### src/rtl/cf_access_sequencer.sv
// Sequences 8-bit CompactFlash memory/attribute accesses with setup/strobe/hold timing,
// wait-line timeout and debounced card detect behind a req/done handshake.
module cf_access_sequencer #(
    parameter int T_SETUP   = 2,
    parameter int T_STROBE  = 4,
    parameter int T_HOLD    = 1,
    parameter int WAIT_MAX  = 255,
    parameter int DB_CYCLES = 16,
    parameter int CNT_W     = 8
) (
    input  logic        clk,
    input  logic        reset,
    input  logic        req,
    input  logic        rw_b,
    input  logic        reg_sel,
    input  logic [10:0] addr,
    input  logic [7:0]  wdata,
    output logic        busy,
    output logic        done,
    output logic        err,
    output logic [7:0]  rdata,
    output logic        card_present,
    output logic        cf_ce,
    output logic        cf_oe,
    output logic        cf_we,
    output logic        cf_reg,
    output logic [10:0] cf_address,
    output logic [7:0]  cf_dout,
    output logic        cf_dout_en,
    input  logic [7:0]  cf_din,
    input  logic        cf_wait_b,
    input  logic [1:0]  cf_cd
);

    localparam logic [2:0] S_IDLE   = 3'd0;
    localparam logic [2:0] S_SETUP  = 3'd1;
    localparam logic [2:0] S_STROBE = 3'd2;
    localparam logic [2:0] S_WAIT   = 3'd3;
    localparam logic [2:0] S_HOLD   = 3'd4;

    localparam logic [CNT_W-1:0] SETUP_LAST  = CNT_W'(T_SETUP - 1);
    localparam logic [CNT_W-1:0] STROBE_LAST = CNT_W'(T_STROBE - 1);
    localparam logic [CNT_W-1:0] HOLD_LAST   = CNT_W'(T_HOLD - 1);
    localparam logic [CNT_W-1:0] WAIT_LAST   = CNT_W'(WAIT_MAX - 1);
    localparam logic [CNT_W-1:0] DB_LAST     = CNT_W'(DB_CYCLES - 1);
    localparam logic [CNT_W-1:0] CNT_ONE     = CNT_W'(1);

    logic [2:0]       state_q, state_d;
    logic [CNT_W-1:0] cnt_q, cnt_d;
    logic [CNT_W-1:0] db_cnt_q, db_cnt_d;
    logic [1:0]       wait_sync_q, wait_sync_d;
    logic [3:0]       cd_sync_q, cd_sync_d;
    logic             rw_q, rw_d;
    logic             timeout_q, timeout_d;
    logic             busy_q, busy_d;
    logic             done_q, done_d;
    logic             err_q, err_d;
    logic [7:0]       rdata_q, rdata_d;
    logic             card_present_q, card_present_d;
    logic             cf_ce_q, cf_ce_d;
    logic             cf_oe_q, cf_oe_d;
    logic             cf_we_q, cf_we_d;
    logic             cf_reg_q, cf_reg_d;
    logic [10:0]      cf_address_q, cf_address_d;
    logic [7:0]       cf_dout_q, cf_dout_d;
    logic             cf_dout_en_q, cf_dout_en_d;

    logic wait_s;
    logic cd_raw;

    assign wait_s = wait_sync_q[1];
    assign cd_raw = ~cd_sync_q[2] & ~cd_sync_q[3];

    always_comb begin
        state_d        = state_q;
        cnt_d          = cnt_q;
        db_cnt_d       = db_cnt_q;
        wait_sync_d    = {wait_sync_q[0], cf_wait_b};
        cd_sync_d      = {cd_sync_q[1:0], cf_cd};
        rw_d           = rw_q;
        timeout_d      = timeout_q;
        busy_d         = busy_q;
        done_d         = 1'b0;
        err_d          = 1'b0;
        rdata_d        = rdata_q;
        card_present_d = card_present_q;
        cf_ce_d        = cf_ce_q;
        cf_oe_d        = cf_oe_q;
        cf_we_d        = cf_we_q;
        cf_reg_d       = cf_reg_q;
        cf_address_d   = cf_address_q;
        cf_dout_d      = cf_dout_q;
        cf_dout_en_d   = cf_dout_en_q;

        if (cd_raw != card_present_q) begin
            if (db_cnt_q == DB_LAST) begin
                card_present_d = cd_raw;
                db_cnt_d       = '0;
            end else begin
                db_cnt_d = db_cnt_q + CNT_ONE;
            end
        end else begin
            db_cnt_d = '0;
        end

        case (state_q)
            S_IDLE: begin
                if (req) begin
                    if (card_present_q) begin
                        rw_d         = rw_b;
                        cf_reg_d     = reg_sel;
                        cf_address_d = addr;
                        cf_dout_d    = wdata;
                        cf_ce_d      = 1'b0;
                        cf_dout_en_d = ~rw_b;
                        busy_d       = 1'b1;
                        timeout_d    = 1'b0;
                        cnt_d        = '0;
                        state_d      = S_SETUP;
                    end else begin
                        done_d = 1'b1;
                        err_d  = 1'b1;
                    end
                end
            end
            S_SETUP: begin
                if (cnt_q == SETUP_LAST) begin
                    cnt_d   = '0;
                    state_d = S_STROBE;
                    cf_oe_d = ~rw_q;
                    cf_we_d = rw_q;
                end else begin
                    cnt_d = cnt_q + CNT_ONE;
                end
            end
            S_STROBE: begin
                if (cnt_q == STROBE_LAST) begin
                    cnt_d = '0;
                    if (!wait_s) begin
                        state_d = S_WAIT;
                    end else begin
                        state_d = S_HOLD;
                        cf_oe_d = 1'b1;
                        cf_we_d = 1'b1;
                        if (rw_q) rdata_d = cf_din;
                    end
                end else begin
                    cnt_d = cnt_q + CNT_ONE;
                end
            end
            S_WAIT: begin
                // A wait release on the final allowed cycle still counts as success.
                if (wait_s || cnt_q == WAIT_LAST) begin
                    timeout_d = ~wait_s;
                    cnt_d     = '0;
                    state_d   = S_HOLD;
                    cf_oe_d   = 1'b1;
                    cf_we_d   = 1'b1;
                    if (rw_q) rdata_d = cf_din;
                end else begin
                    cnt_d = cnt_q + CNT_ONE;
                end
            end
            S_HOLD: begin
                if (cnt_q == HOLD_LAST) begin
                    cnt_d        = '0;
                    state_d      = S_IDLE;
                    cf_ce_d      = 1'b1;
                    cf_dout_en_d = 1'b0;
                    busy_d       = 1'b0;
                    done_d       = 1'b1;
                    err_d        = timeout_q;
                end else begin
                    cnt_d = cnt_q + CNT_ONE;
                end
            end
            default: begin
                state_d = S_IDLE;
                cnt_d   = '0;
            end
        endcase

        // Losing the card mid-access overrides everything and leaves rdata untouched.
        if (state_q != S_IDLE && !card_present_q) begin
            state_d      = S_IDLE;
            cnt_d        = '0;
            cf_ce_d      = 1'b1;
            cf_oe_d      = 1'b1;
            cf_we_d      = 1'b1;
            cf_dout_en_d = 1'b0;
            busy_d       = 1'b0;
            done_d       = 1'b1;
            err_d        = 1'b1;
            rdata_d      = rdata_q;
        end
    end

    always_ff @(posedge clk or negedge reset) begin
        if (!reset) begin
            state_q        <= S_IDLE;
            cnt_q          <= '0;
            db_cnt_q       <= '0;
            wait_sync_q    <= 2'b11;
            cd_sync_q      <= 4'b1111;
            rw_q           <= 1'b1;
            timeout_q      <= 1'b0;
            busy_q         <= 1'b0;
            done_q         <= 1'b0;
            err_q          <= 1'b0;
            rdata_q        <= 8'h00;
            card_present_q <= 1'b0;
            cf_ce_q        <= 1'b1;
            cf_oe_q        <= 1'b1;
            cf_we_q        <= 1'b1;
            cf_reg_q       <= 1'b1;
            cf_address_q   <= 11'h000;
            cf_dout_q      <= 8'h00;
            cf_dout_en_q   <= 1'b0;
        end else begin
            state_q        <= state_d;
            cnt_q          <= cnt_d;
            db_cnt_q       <= db_cnt_d;
            wait_sync_q    <= wait_sync_d;
            cd_sync_q      <= cd_sync_d;
            rw_q           <= rw_d;
            timeout_q      <= timeout_d;
            busy_q         <= busy_d;
            done_q         <= done_d;
            err_q          <= err_d;
            rdata_q        <= rdata_d;
            card_present_q <= card_present_d;
            cf_ce_q        <= cf_ce_d;
            cf_oe_q        <= cf_oe_d;
            cf_we_q        <= cf_we_d;
            cf_reg_q       <= cf_reg_d;
            cf_address_q   <= cf_address_d;
            cf_dout_q      <= cf_dout_d;
            cf_dout_en_q   <= cf_dout_en_d;
        end
    end

    assign busy         = busy_q;
    assign done         = done_q;
    assign err          = err_q;
    assign rdata        = rdata_q;
    assign card_present = card_present_q;
    assign cf_ce        = cf_ce_q;
    assign cf_oe        = cf_oe_q;
    assign cf_we        = cf_we_q;
    assign cf_reg       = cf_reg_q;
    assign cf_address   = cf_address_q;
    assign cf_dout      = cf_dout_q;
    assign cf_dout_en   = cf_dout_en_q;

endmodule

### config.mk
export PLATFORM = ihp-sg13g2
export DESIGN_NAME = cf_access_sequencer
export DESIGN_NICKNAME = d
export VERILOG_FILES = /design/src/rtl/cf_access_sequencer.sv
export SDC_FILE = /design/constraint.sdc
export NUM_CORES = 1
export LEC_CHECK = 0
export BUFFER_PORTS_ARGS = -buffer_cell sg13g2_buf_4
export CORE_MARGIN = 25
export CORE_UTILIZATION = 49
export CTS_CLUSTER_SIZE = 7
export DETAILED_ROUTE_END_ITERATION = 10
export HOLD_SLACK_MARGIN = 0.03
export PLACE_DENSITY = 0.85
export SYNTH_ARGS = -nofsm -noshare
export SYNTH_HDL_FRONTEND = slang
export SYNTH_SLANG_ARGS = --single-unit
### constraint.sdc
create_clock -name clk -period 1.5 [get_ports clk]
set_clock_uncertainty 0.1 [all_clocks]
set_input_delay 0.075 -clock clk [delete_from_list [all_inputs] [get_ports clk]]
set_output_delay 0.075 -clock clk [all_outputs]
set_load 0.01 [all_outputs]
### ihp-sg13g2_excerpts/config.mk
# From ihp-sg13g2/config.mk (excerpt)
# A value set with ?= is a default, which the design's own settings replace.
export DONT_USE_CELLS += \
sg13g2_lgcp_1 \
sg13g2_sighold \
sg13g2_slgcp_1 \
sg13g2_dfrbp_2
export IO_PLACER_V ?= Metal2
export IO_PLACER_H ?= Metal3
export MIN_ROUTING_LAYER    ?= Metal2
export MAX_ROUTING_LAYER    ?= Metal5
### ihp-sg13g2_excerpts/tech.lef
# From ihp-sg13g2/lef/sg13g2_tech.lef (excerpt)
LAYER Metal2
  TYPE ROUTING ;
  DIRECTION VERTICAL ;
  PITCH 0.48 ;
  WIDTH 0.20 ;
END Metal2
LAYER Metal3
  TYPE ROUTING ;
  DIRECTION HORIZONTAL ;
  PITCH 0.42 ;
  WIDTH 0.20 ;
END Metal3
LAYER Metal4
  TYPE ROUTING ;
  DIRECTION VERTICAL ;
  PITCH 0.48 ;
  WIDTH 0.20 ;
END Metal4
LAYER Metal5
  TYPE ROUTING ;
  DIRECTION HORIZONTAL ;
  PITCH 0.42 ;
  WIDTH 0.20 ;
END Metal5
# From ihp-sg13g2/lef/sg13g2_stdcell.lef (excerpt)
SITE CoreSite
  CLASS CORE ;
  SIZE 0.48 BY 3.78 ;
END CoreSite
### ihp-sg13g2_excerpts/setRC.tcl
# From ihp-sg13g2/setRC.tcl (excerpt)
# Resistance in kohm and capacitance in pF, per um of wire. Final timing uses extracted values instead.
set_layer_rc -layer Metal2 -resistance 2.53519E-03 -capacitance 1.69121E-04
set_layer_rc -layer Metal3 -resistance 1.54329E-03 -capacitance 1.82832E-04
set_layer_rc -layer Metal4 -resistance 6.31424E-04 -capacitance 1.66454E-04
set_layer_rc -layer Metal5 -resistance 6.84051E-04 -capacitance 8.57431E-05
set_wire_rc -signal -resistance 2.07259E-03 -capacitance 1.73072E-04
set_wire_rc -clock -resistance 2.48603E-03 -capacitance 1.44812E-04
### ihp-sg13g2_excerpts/cells.lib
/* Parts of the Liberty data used for synthesis and timing (excerpt, values as in the source).
   Cells: for some kinds of gate, the type with the most total area after synthesis (run 1). Some
   cells of the worst setup path after synthesis (run 1) are included. Delay tables are given for
   some arcs of that path, cut to the rows and columns near its slews and loads. Of an arc's
   conditions, only those that set its delay on the path are kept. The other tables are samples, cut
   to their first index points. Everything else is left out. */
/* ihp-sg13g2/lib/sg13g2_stdcell_typ_1p20V_25C.lib */
library (sg13g2_stdcell_typ_1p20V_25C) {
  delay_model : table_lookup;
  capacitive_load_unit (1,pf);
  leakage_power_unit : "1pW";
  time_unit : "1ns";
  voltage_unit : "1V";
  nom_temperature : 25;
  nom_voltage : 1.2;
  operating_conditions (sg13g2_stdcell_typ_1p20V_25C) {
    process : 1;
    temperature : 25;
    voltage : 1.2;
  }
  power_lut_template (POWER_7x7ds1) {
    variable_1 : input_transition_time;
    variable_2 : total_output_net_capacitance;
  }
  lu_table_template (TIMING_DELAY_7x7ds1) {
    variable_1 : input_net_transition;
    variable_2 : total_output_net_capacitance;
  }
  power_lut_template (passive_POWER_7x1ds1) {
    variable_1 : input_transition_time;
  }
  cell (sg13g2_a22oi_1) {
    area : 10.8486;
    pin (Y) {
      direction : "output";
      function : "!((A1*A2)+(B1*B2))";
      max_capacitance : 0.3;
      timing () {
        related_pin : "A1";
        timing_sense : negative_unate;
        timing_type : combinational;
        when : "(A2 * B1)";
        cell_rise (TIMING_DELAY_7x7ds1) {
          index_1 ("0.0186, 0.0966, 0.174");
          index_2 ("0.001, 0.0234");
          values ( \
            "0.0540753, 0.18555", \
            "0.082028, 0.218856", \
            "0.0986505, 0.246579" \
          );
        }
      }
    }
    pin (A1) {
      direction : "input";
      capacitance : 0.00310361;
    }
    pin (A2) {
      direction : "input";
      capacitance : 0.00309569;
    }
    pin (B1) {
      direction : "input";
      capacitance : 0.00303787;
    }
    pin (B2) {
      direction : "input";
      capacitance : 0.00301539;
    }
  }
  cell (sg13g2_buf_4) {
    area : 14.5152;
    pin (X) {
      direction : "output";
      function : "A";
      max_capacitance : 1.2;
      timing () {
        related_pin : "A";
        timing_sense : positive_unate;
        timing_type : combinational;
        cell_fall (TIMING_DELAY_7x7ds1) {
          index_1 ("0.0186, 0.0966, 0.174");
          index_2 ("0.001, 0.0936");
          values ( \
            "0.0624446, 0.126646", \
            "0.0998451, 0.165055", \
            "0.124525, 0.191821" \
          );
        }
      }
    }
    pin (A) {
      direction : "input";
      capacitance : 0.00370215;
    }
  }
  cell (sg13g2_dfrbpq_1) {
    area : 48.9888;
    cell_leakage_power : 510.516;
    pin (Q) {
      direction : "output";
      function : "IQ";
      max_capacitance : 0.3;
      timing () {
        related_pin : "CLK";
        timing_sense : non_unate;
        timing_type : rising_edge;
        cell_fall (TIMING_DELAY_7x7ds1) {
          index_1 ("0.0186, 0.0966");
          index_2 ("0.001, 0.0234");
          values ( \
            "0.154285, 0.209118", \
            "0.191894, 0.246853" \
          );
        }
      }
    }
    pin (CLK) {
      direction : "input";
      capacitance : 0.00276968;
      internal_power () {
        rise_power (passive_POWER_7x1ds1) {
          index_1 ("0.0186, 0.0966, 0.174");
          values ( \
            "0.0110468, 0.0106605, 0.0106869" \
          );
        }
      }
    }
    pin (D) {
      direction : "input";
      capacitance : 0.00141962;
    }
    pin (RESET_B) {
      direction : "input";
      capacitance : 0.00508666;
    }
    ff (IQ,IQN) {
      clear : "RESET_B'";
      clocked_on : "CLK";
      next_state : "D";
    }
  }
  cell (sg13g2_mux2_1) {
    area : 18.144;
    cell_leakage_power : 246.339;
    pin (X) {
      direction : "output";
      function : "(!S*A0)+(S*A1)";
      max_capacitance : 0.3;
      timing () {
        related_pin : "S";
        timing_sense : negative_unate;
        timing_type : combinational;
        when : "(A0 * !A1)";
        cell_rise (TIMING_DELAY_7x7ds1) {
          index_1 ("0.0186, 0.0966, 0.174");
          index_2 ("0.001, 0.0234");
          values ( \
            "0.115562, 0.184804", \
            "0.148863, 0.218209", \
            "0.169573, 0.238893" \
          );
        }
      }
      internal_power () {
        related_pin : "S";
        rise_power (POWER_7x7ds1) {
          index_1 ("0.0186, 0.0966");
          index_2 ("0.001, 0.0234, 0.039");
          values ( \
            "0.00907677, 0.00945737, 0.00948487", \
            "0.00898543, 0.00934673, 0.00940513" \
          );
        }
      }
    }
    pin (A0) {
      direction : "input";
      capacitance : 0.00278055;
    }
    pin (A1) {
      direction : "input";
      capacitance : 0.00288461;
    }
    pin (S) {
      direction : "input";
      capacitance : 0.00505031;
    }
  }
  cell (sg13g2_nand2_1) {
    area : 7.2576;
    cell_leakage_power : 81.2456;
    pin (Y) {
      direction : "output";
      function : "!(A*B)";
      max_capacitance : 0.3;
    }
    pin (A) {
      direction : "input";
      capacitance : 0.00288593;
    }
    pin (B) {
      direction : "input";
      capacitance : 0.00297812;
    }
  }
  cell (sg13g2_nand2_2) {
    area : 10.8864;
    pin (Y) {
      direction : "output";
      function : "!(A*B)";
      max_capacitance : 0.6;
      timing () {
        related_pin : "B";
        timing_sense : negative_unate;
        timing_type : combinational;
        cell_fall (TIMING_DELAY_7x7ds1) {
          index_1 ("0.0966, 0.174");
          index_2 ("0.001, 0.0468");
          values ( \
            "0.0573555, 0.170153", \
            "0.0707263, 0.201703" \
          );
        }
      }
    }
    pin (A) {
      direction : "input";
      capacitance : 0.00559162;
    }
    pin (B) {
      direction : "input";
      capacitance : 0.00571313;
    }
  }
  cell (sg13g2_o21ai_1) {
    area : 9.072;
    cell_leakage_power : 126.64;
    pin (Y) {
      direction : "output";
      function : "!((A1+A2)*B1)";
      max_capacitance : 0.3;
    }
    pin (A1) {
      direction : "input";
      capacitance : 0.00337155;
    }
    pin (A2) {
      direction : "input";
      capacitance : 0.0033406;
    }
    pin (B1) {
      direction : "input";
      capacitance : 0.00320963;
    }
  }
  cell (sg13g2_or4_1) {
    area : 14.5152;
    pin (X) {
      direction : "output";
      function : "(A+B+C+D)";
      max_capacitance : 0.3;
      timing () {
        related_pin : "A";
        timing_sense : positive_unate;
        timing_type : combinational;
        cell_fall (TIMING_DELAY_7x7ds1) {
          index_1 ("0.0186, 0.0966, 0.174");
          index_2 ("0.001, 0.0234, 0.039");
          values ( \
            "0.186325, 0.273292, 0.314355", \
            "0.21251, 0.299456, 0.341238", \
            "0.231399, 0.318971, 0.360401" \
          );
        }
      }
      timing () {
        related_pin : "C";
        timing_sense : positive_unate;
        timing_type : combinational;
        cell_fall (TIMING_DELAY_7x7ds1) {
          index_1 ("0.0186, 0.0966");
          index_2 ("0.001, 0.0234");
          values ( \
            "0.166238, 0.252877", \
            "0.191865, 0.279143" \
          );
        }
      }
    }
    pin (A) {
      direction : "input";
      capacitance : 0.00258785;
    }
    pin (B) {
      direction : "input";
      capacitance : 0.00249715;
    }
    pin (C) {
      direction : "input";
      capacitance : 0.00246439;
    }
    pin (D) {
      direction : "input";
      capacitance : 0.00238229;
    }
  }
}
Cells and area after synthesis (run 1), for the excerpt's cell types.
Instances and area: dfrbpq_1 (count 63, total area 3086.3 um2); mux2_1 (count 32, total area 580.6 um2); o21ai_1 (count 19, total area 172.4 um2); nand2_1 (count 22, total area 159.7 um2); or4_1 (count 2, total area 29.0 um2); a22oi_1 (count 2, total area 21.7 um2); buf_4 (count 1, total area 14.5 um2); nand2_2 (count 1, total area 10.9 um2); other types (20) (count 119, total area 1081.4 um2); total (count 261, total area 5156.4 um2).

Cell delays on the worst setup path before layout (run 1). No wires, ideal clock.

Kind: register -> register. Launch clock arrival: 0.0000 ns.

Arcs: dfrbpq_1 (timing arc CLK to Q, edges rise to fall, slew at the input 0.0000 ns, fanout 4, output load 0.0112 pF, arc delay 0.1702 ns, arrival at the output 0.1702 ns); or4_1 (timing arc A to X, edges fall to fall, slew at the input 0.0436 ns, fanout 3, output load 0.0080 pF, arc delay 0.2219 ns, arrival at the output 0.3921 ns); or4_1 (timing arc C to X, edges fall to fall, slew at the input 0.0581 ns, fanout 1, output load 0.0031 pF, arc delay 0.1875 ns, arrival at the output 0.5796 ns); a22oi_1 (timing arc A1 to Y, edges fall to rise, slew at the input 0.0426 ns, fanout 4, output load 0.0146 pF, arc delay 0.1434 ns, arrival at the output 0.7230 ns); nand2_2 (timing arc B to Y, edges rise to fall, slew at the input 0.1606 ns, fanout 3, output load 0.0088 pF, arc delay 0.0903 ns, arrival at the output 0.8133 ns); or3_1 (timing arc B to X, edges fall to fall, slew at the input 0.0541 ns, fanout 1, output load 0.0036 pF, arc delay 0.1494 ns, arrival at the output 0.9627 ns); buf_4 (timing arc A to X, edges fall to fall, slew at the input 0.0362 ns, fanout 8, output load 0.0400 pF, arc delay 0.0980 ns, arrival at the output 1.0608 ns); mux2_1 (timing arc S to X, edges fall to rise, slew at the input 0.0452 ns, fanout 1, output load 0.0014 pF, arc delay 0.1282 ns, arrival at the output 1.1889 ns).

Arrival: 1.1889 ns. Data required time: 1.2818 ns. Setup slack: 0.0929 ns.

==> Flow_metrics.wiki, run 1 <==
{| class="wikitable"
! Metric !! Value
|-
| Initial standard-cell utilization of the core || 51.6%
|-
| Unrepaired setup endpoints after global routing || true
|-
| Max-fanout violation count || 1
|-
| Number of flip-flops in the largest register || 11
|-
| Static Leak || 238 nW
|-
| Number of nets with antenna violations after detailed routing || 0
|-
| First-pass GRT wire length || 17.5 mm
|-
| Post-Syn Nets || 296
|-
| Post-Route WL || 11.2 mm
|-
| Initial detailed-routing violation count || 142
|-
| First-pass iteration count of the detailed router || 4
|-
| Most common flop cell mapped by yosys || dfrbpq_1
|-
| Metal3 WL post-DR || 4.69 mm
|-
| Final routed DRC violation total || 0
|-
| Clock sink count || 63
|-
| Total number of yosys warnings || 1
|-
| Length of routed Metal4 wiring || 382 um
|-
| Sw Ratio || 14.4%
|-
| Data arrival time of the critical path || 1.58 ns
|-
| Worst reg2reg path startpoint || cnt_q[4]
|-
| Number of core rows || 26
|-
| Kind of capture point of the worst setup path || flip-flop
|-
| H-tree depth || 4
|-
| Share of synthesized area occupied by flip-flops and latches || 59.9%
|-
| Clk pwr share || 33.6%
|-
| Initial antenna violation count || 0
|-
| Gate power share || 5.1%
|-
| Number of distinct library cell variants in the gate-level netlist after synthesis || 28
|-
| Synthesized instance count || 261
|-
| Final period utilization || 98.6%
|-
| Crit-path max FO || 8
|-
| Clk slew on worst S/H paths || 0.03 ns
|-
| Internal power component || 3.21 mW
|-
| Vias in the first global route || 2525
|-
| Pin count of the biggest net entering global routing || 17
|-
| WL per Instance || 27.4 um
|-
| Post-synthesis to final-layout area growth || 42.4%
|-
| MaxCap Viol Count || 0
|-
| Slew at the pin closest to its max-slew limit || 0.323 ns
|-
| Kind of critical path || flip-flop to flip-flop
|-
| Area of all placed cells without fillers || 0.00734 mm2
|-
| Pwr Density || 511 mW/mm2
|-
| Root cell of the clock tree || buf_4
|-
| Flop pwr share || 61.3%
|-
| Setup crit start || cnt_q[4]
|-
| Final Net Count || 445
|-
| I/O Buffers || 70
|-
| Std-Cell Core Area || 0.0100 mm2
|-
| Slew margin rel. || 87.1%
|-
| RePlAce Congestion || 0.534
|-
| Setup-failing EPs final || 0
|-
| Required time at the endpoint of the critical path || 1.60 ns
|-
| Layout cell share with drive strength beyond 1 || 24.7%
|-
| Total routed wire length on the Metal2 layer || 6.13 mm
|-
| Area share of the largest cell type after synthesis || 59.9%
|-
| Dpl hpwl || 7.90 mm
|-
| Number of vias after detailed routing || 2429
|-
| I/O pin total || 71
|-
| IR drop worst, VDD || 2.81 mV
|-
| Vert. Die Dim || 153 um
|-
| Outcome || finished with violations
|-
| Full die area || 0.0233 mm2
|-
| Final critical path time including I/O delays and setup || 1.48 ns
|-
| Hold path startpoint || wait_sync_q[0]
|-
| Total overflow reported by the global router || 0
|-
| Clk buf depth || 2
|-
| Placed standard-cell area || 0.00633 mm2
|-
| Source-to-sink clock delay at the later pin of the worst-skew pair || 0.33 ns
|-
| Most numerous cell types in the synthesized netlist || dfrbpq_1 (63), mux2_1 (32), nand2_1 (22), nor2_1 (22), o21ai_1 (19)
|-
| Violated checks || max-fanout violations
|-
| TritonCTS buffer count || 17
|-
| Biggest area consumer among synthesized cells || dfrbpq_1
|-
| Crit start category || flip-flop
|-
| Top Metal Used || Metal4
|-
| Number of antenna repair diodes || 0
|-
| Final core utilization || 73.4%
|-
| Global Route Usage Sum || 6.76%
|-
| Total net switching power || 0.539 mW
|-
| Via-to-Cell Ratio || 5.94
|-
| Count of inserted tapcells || 0
|-
| Maximum clock rate || 676 MHz
|-
| Largest cells by area after synthesis || dfrbpq_1 (60%), mux2_1 (11%), o21ai_1 (3.3%)
|-
| Number of hold violations in the final report || 0
|-
| Most frequent cell after synthesis || dfrbpq_1
|-
| Count of state elements after synthesis || 63
|-
| Die span in x || 153 um
|-
| Syn Area/Cell || 19.8 um2
|-
| Max Slew Vio Count || 0
|-
| Classification of the worst-slack hold path || flip-flop to flip-flop
|-
| Post-Syn Area || 0.00516 mm2
|-
| Clock tree from TritonCTS || done
|}
-- final timing paths --
path	to	depth (start not counted)	slack, ns
worst max-delay path	rdata[2]	6	0.02
worst min-delay path	wait_sync_q[1]	0	0.09
worst max register to register	rdata[2]	6	0.02
worst min register to register	wait_sync_q[1]	0	0.09
max in group asynchronous	rdata[4]	4	0.54
min in group asynchronous	cf_address[6]	2	0.21
-- worst max-delay path, stage by stage, from the launching register on --
cell	delay, ns
dfrbpq_2	0.19
or4_1	0.22
or4_1	0.17
a22oi_1	0.14
nand2_2	0.08
or3_2	0.28
mux2_1	0.18
-- layer usage --
metal | up-vias | GRT usage [%]
Metal5 | - | 0
Metal3 | 72 | 10.2
Metal1 | 1248 | -
Metal2 | 1109 | 17.7
Metal4 | 0 | 0
-- power by group through the flow --
stage	Clock [mW]	Combinational [mW]	Sequential (mW)
2_1_floorplan	0	0.0254	2.32
3_3_place_gp	0	0.129	2.32
3_5_place_dp	0	0.133	2.32
4_1_cts	1.27	0.190	2.30
5_1_grt	1.35	0.207	2.30
6_report	1.26	0.192	2.30
-- placed cells by master (no fill, tap or decap), drive strengths merged, types with 6 or more instances in the layout --
cell and count:
buf 122, dfrbpq 63, dlygate4sd3 34, mux2 32, nand2 23, nor2 22, inv 19, o21ai 19
a21oi 13, nand3 10, nor3 6
-- kinds of logic (layout without fill, tap and decap cells) --
| group | count (synthesis) | in the layout | share of synthesized area [%] |
|---|---|---|---|
| buf+inv | 27 | 175 | 3.45 |
| compound gates | 40 | 40 | 7.56 |
| flops | 63 | 63 | 59.9 |
| xor+xnor | 9 | 9 | 2.53 |
| mux | 32 | 32 | 11.3 |
| simple gates | 90 | 90 | 15.3 |
-- per-stage QoR --
| stage | worst slack (ns) | total power [mW] | hold WS, ns | setup TNS (ns) | cells |
|---|---|---|---|---|---|
| 2_1_floorplan | 0.0929 | 2.35 | 0.0258 | 0 | 261 |
| 3_3_place_gp | 0.0154 | 2.45 | 0.0848 | 0 | 352 |
| 3_5_place_dp | -0.0962 | 2.45 | 0.0845 | -0.647 | 352 |
| 4_1_cts | 0.0150 | 3.76 | 0.0881 | 0 | 408 |
| 5_1_grt | -0.0557 | 3.86 | 0.0919 | -0.305 | 409 |
| 6_report | 0.0209 | 3.75 | 0.0899 | 0 | 409 |
-- layout make-up --
| class | instances | area [um2] |
|---|---|---|
| Clock buffer | 17 | 392 |
| Clock inverter | 1 | 5.44 |
| Fill cell | 387 | 2660 |
| Inverter | 18 | 98.0 |
| Multi-Input combinational cell | 171 | 1910 |
| Sequential cell | 63 | 3090 |
| Timing Repair Buffer | 139 | 1840 |
-- repair_timing --
action                                  4_1_cts  5_1_grt
hold endpoints to repair                     54        0
endpoints found under the setup margin        8       11
resized for setup                             1        6
pin swaps                                     5        4
hold buffers                                 34        0
setup buffers                                 4        1
(Power assumes the default switching activity.)
==> run 2: changes to the inputs <==
--- a/config.mk
+++ b/config.mk
@@ -5,6 +5,7 @@
 export SDC_FILE = /design/constraint.sdc
 export NUM_CORES = 1
 export LEC_CHECK = 0
+export ABC_AREA = 1
 export BUFFER_PORTS_ARGS = -buffer_cell sg13g2_buf_4
 export CORE_MARGIN = 25
 export CORE_UTILIZATION = 49
==> run 2 against run 1 <==
  * The flow still finishes with violations (max-fanout violations)
  * Synthesized area grew 0.81%
  * Maximum frequency is 8.3% higher
  * Largest power group unchanged
  * Register-to-register slack better by 0.11 ns
  * Clock power hardly changed
  * Core utilization decreased by 1.3 points
  * Final cell count up 5.4%
  * Design area shrank 1.3%
  * First-iteration DRC count rose by 7.0%
  * Count of clock-buffer cells in the layout stayed put
  * Combinational power is 20% lower
  * Wire length about the same
  * Sequential cell count stayed put
==> Flow_metrics.wiki, run 2 <==
{| class="wikitable"
! Metric !! Value
|-
| Post-synthesis to final-layout area growth || 39.4%
|-
| Kind of critical path || flip-flop to flip-flop
|-
| Full die area || 0.0234 mm2 (+0.54%)
|-
| Number of distinct library cell variants in the gate-level netlist after synthesis || 23 (-18%)
|-
| IR drop worst, VDD || 4.04 mV (+44%)
|-
| First-pass iteration count of the detailed router || 4 (unchanged)
|-
| RePlAce Congestion || 0.543 (+1.8%)
|-
| Worst reg2reg path startpoint || state_q[0]
|-
| Share of synthesized area occupied by flip-flops and latches || 59.4% (-0.48 points)
|-
| Number of antenna repair diodes || 0 (unchanged)
|-
| Root cell of the clock tree || buf_4
|-
| Gate power share || 4.2% (-0.9 points)
|-
| Number of nets with antenna violations after detailed routing || 0 (unchanged)
|-
| Unrepaired setup endpoints after global routing || false
|-
| Number of gates resized after CTS || 0 (-1)
|-
| Clock tree from TritonCTS || done
|-
| Setup-failing EPs final || 0 (unchanged)
|-
| Sw Ratio || 14.0% (-0.31 points)
|-
| Pwr Density || 500 mW/mm2 (-2.2%)
|-
| Area taken by multi-input logic gates || 0.00182 mm2 (-4.7%)
|-
| H-tree depth || 4 (unchanged)
|-
| Number of core rows || 26 (unchanged)
|-
| Clk slew on worst S/H paths || 0.03 ns (about the same)
|-
| GR peak layer || Metal2
|-
| Commonest cells after routing, fill and taps aside || buf_4 (71), nand2_1 (64), dfrbpq_1 (63), inv_1 (37), dlygate4sd3_1 (34)
|-
| Violated checks || max-fanout violations
|-
| Count of state elements after synthesis || 63 (unchanged)
|-
| Syn Area/Cell || 17.7 um2 (-10%)
|-
| Total power consumption of the routed design || 3.63 mW (-3.4%)
|-
| Total number of yosys warnings || 1 (unchanged)
|-
| Global Route Usage Sum || 6.77% (+0.0094 points)
|-
| I/O pin total || 71 (unchanged)
|-
| TritonCTS buffer count || 17 (unchanged)
|-
| Count of inserted tapcells || 0 (unchanged)
|-
| Maximum clock rate || 732 MHz (+8.3%)
|-
| Vias in the first global route || 2453 (-2.9%)
|-
| Internal power component || 3.12 mW (-3.1%)
|-
| Required time at the endpoint of the critical path || 1.61 ns (about the same)
|-
| Final Net Count || 467 (+4.9%)
|-
| Dpl hpwl || 7.95 mm (+0.67%)
|-
| First-pass GRT wire length || 17.2 mm (-1.3%)
|-
| Most common flop cell mapped by yosys || dfrbpq_1
|-
| Final period utilization || 91.1% (-7.5 points)
|-
| Most frequent cell after synthesis || nand2_1
|-
| Area share of the largest cell type after synthesis || 59.4% (-0.48 points)
|-
| Post-Syn Nets || 328 (+11%)
|-
| Vert. Die Dim || 153 um (+0.27%)
|-
| MaxCap Viol Count || 0 (unchanged)
|-
| Clk pwr share || 34.7% (+1.1 points)
|-
| Std-Cell Core Area || 0.0100 mm2 (+0.47%)
|-
| Slew margin rel. || 88.1% (+1.0 points)
|-
| Via-to-Cell Ratio || 5.45 (-8.3%)
|-
| Flop pwr share || 61.1% (-0.2 points)
|-
| Setup crit start || state_q[0]
|-
| Most numerous cell types in the synthesized netlist || nand2_1 (64), dfrbpq_1 (63), inv_1 (36)
|-
| Crit start category || flip-flop
|-
| Pin count of the biggest net entering global routing || 17 (unchanged)
|-
| Clock sink count || 63 (unchanged)
|-
| Setup Total Neg Slack || 0 ns (unchanged)
|-
| Clk buf depth || 2 (unchanged)
|-
| Number of hold violations in the final report || 0 (unchanged)
|-
| Number of flip-flops in the largest register || 11 (unchanged)
|-
| Largest cells by area after synthesis || dfrbpq_1 (59%), nand2_1 (8.9%), mux2_1 (7.0%)
|-
| Synthesized instance count || 293 (+12%)
|-
| Classification of the worst-slack hold path || flip-flop to flip-flop
|-
| Number of instances in the placed design || 379 (+7.7%)
|-
| Total net switching power || 0.509 mW (-5.5%)
|-
| Total overflow reported by the global router || 0 (unchanged)
|-
| Initial detailed-routing violation count || 152 (+7.0%)
|-
| Final critical path time including I/O delays and setup || 1.37 ns (-0.113 ns)
|-
| Source-to-sink clock delay at the later pin of the worst-skew pair || 0.33 ns (about the same)
|-
| Footprint of the flip-flops and latches || 0.00309 mm2 (-0.23%)
|-
| Outcome || finished with violations
|-
| Kind of capture point of the worst setup path || flip-flop
|-
| Number of vias after detailed routing || 2347 (-3.4%)
|-
| Post-Syn Area || 0.00520 mm2 (+0.81%)
|-
| WL per Instance || 26.0 um (-5.1%)
|-
| Metal2 global-route usage || 19.4% (+1.7 points)
|-
| Hold path startpoint || cd_sync_q[0]
|-
| Max Slew Vio Count || 0 (unchanged)
|-
| Initial standard-cell utilization of the core || 51.7% (+0.17 points)
|-
| Final Non-Filler Cells || 431 (+5.4%)
|-
| Post-Route WL || 11.2 mm (about the same)
|-
| Final routed DRC violation total || 0 (unchanged)
|-
| Layout cell share with drive strength beyond 1 || 25.5% (+0.83 points)
|-
| Metal4 usage in global routing || 0.0577% (+0.058 points)
|-
| Crit-path max FO || 8 (unchanged)
|-
| Max-fanout violation count || 1 (unchanged)
|-
| Commonest non-fill, non-tap cell in the layout || buf_4
|-
| Slew at the pin closest to its max-slew limit || 0.298 ns (-0.0253 ns)
|-
| Initial antenna violation count || 0 (unchanged)
|-
| Static Leak || 243 nW (+2.1%)
|-
| Global routing usage on Metal3 || 8.87% (-1.3 points)
|-
| Data arrival time of the critical path || 1.48 ns (-0.10 ns)
|-
| Biggest area consumer among synthesized cells || dfrbpq_1
|-
| Die span in x || 153 um (+0.27%)
|-
| Filler cells || 422 (+9.0%)
|-
| I/O Buffers || 70 (unchanged)
|}
==> run 2: cell count changes in the layout (fill, tap and decap cells not counted), moves of 5 or more <==
cell,change
a21oi_1,-8
buf_1,-9
inv_1,+18
mux2_1,-12
nand2_1,+42
nand3_1,+6
nor2_1,-6
nor2_2,+10
nor3_1,+5
==> run 2: worst paths after layout <==
| path | end | slack (ns) | depth (start not counted) |
|---|---|---|---|
| min in group asynchronous | done | 0.39 | 3 |
| max in group asynchronous | cf_dout_en | 0.58 | 4 |
| min | cd_sync_q[2] | 0.09 | 0 |
| max | cf_dout[7] | 0.13 | 5 |
| min reg2reg | cd_sync_q[2] | 0.09 | 0 |
| max reg2reg | cf_dout[7] | 0.13 | 5 |
==> run 2: power by group through the flow <==
stage | logic, mW | clock network (mW) | registers [mW]
after floorplan | 0.0104 | 0 | 2.24
after global placement | 0.0912 | 0 | 2.23
after detailed placement | 0.0940 | 0 | 2.23
after CTS | 0.151 | 1.25 | 2.21
after global routing | 0.165 | 1.35 | 2.21
final | 0.153 | 1.26 | 2.21
==> run 2: cell type report <==
type	count	share of cell area, %
clock buffers	17	5.41
clock inverters	1	0.0751
inverters	39	3.00
multi-input cells	186	25.1
flip-flops and latches	63	42.6
repair buffers	125	23.8
==> run 2: per-layer routing <==
metal	wire length (um)	up-vias
Metal5	0	-
Metal2	6820	1031
Metal4	254	0
Metal3	4130	57
Metal1	-	1259
==> run 2: worst max-delay path, cell delays in order, from the launching register on <==
cell	delay (ns)
dfrbpq_1	0.23
nor2_2	0.12
nand2_2	0.12
nor2_2	0.22
buf_1	0.23
mux2_1	0.21
==> run 2: what timing repair did <==
action                                 CTS  global route
hold buffers                            34             0
setup buffers                            0             0
endpoints found under the hold margin   37             0
==> run 2: per-stage QoR <==
step	setup WS, ns	hold slack [ns]	instance area (um2)	util (%)
finish	0.134	0.0921	7250	72.1
global route	0.0263	0.0963	7250	72.1
CTS	0.193	0.0922	7250	72.1
detailed placement	0.191	0.0842	6290	62.6
global placement	0.238	0.0847	6290	62.6
floorplan	0.398	0.0258	5200	-
==> run 2: logic make-up after synthesis <==
group | synth area share [%]
simple gates | 22.2
flops | 59.4
buf+inv | 5.62
compound gates | 3.91
mux | 6.98
xor+xnor | 1.95
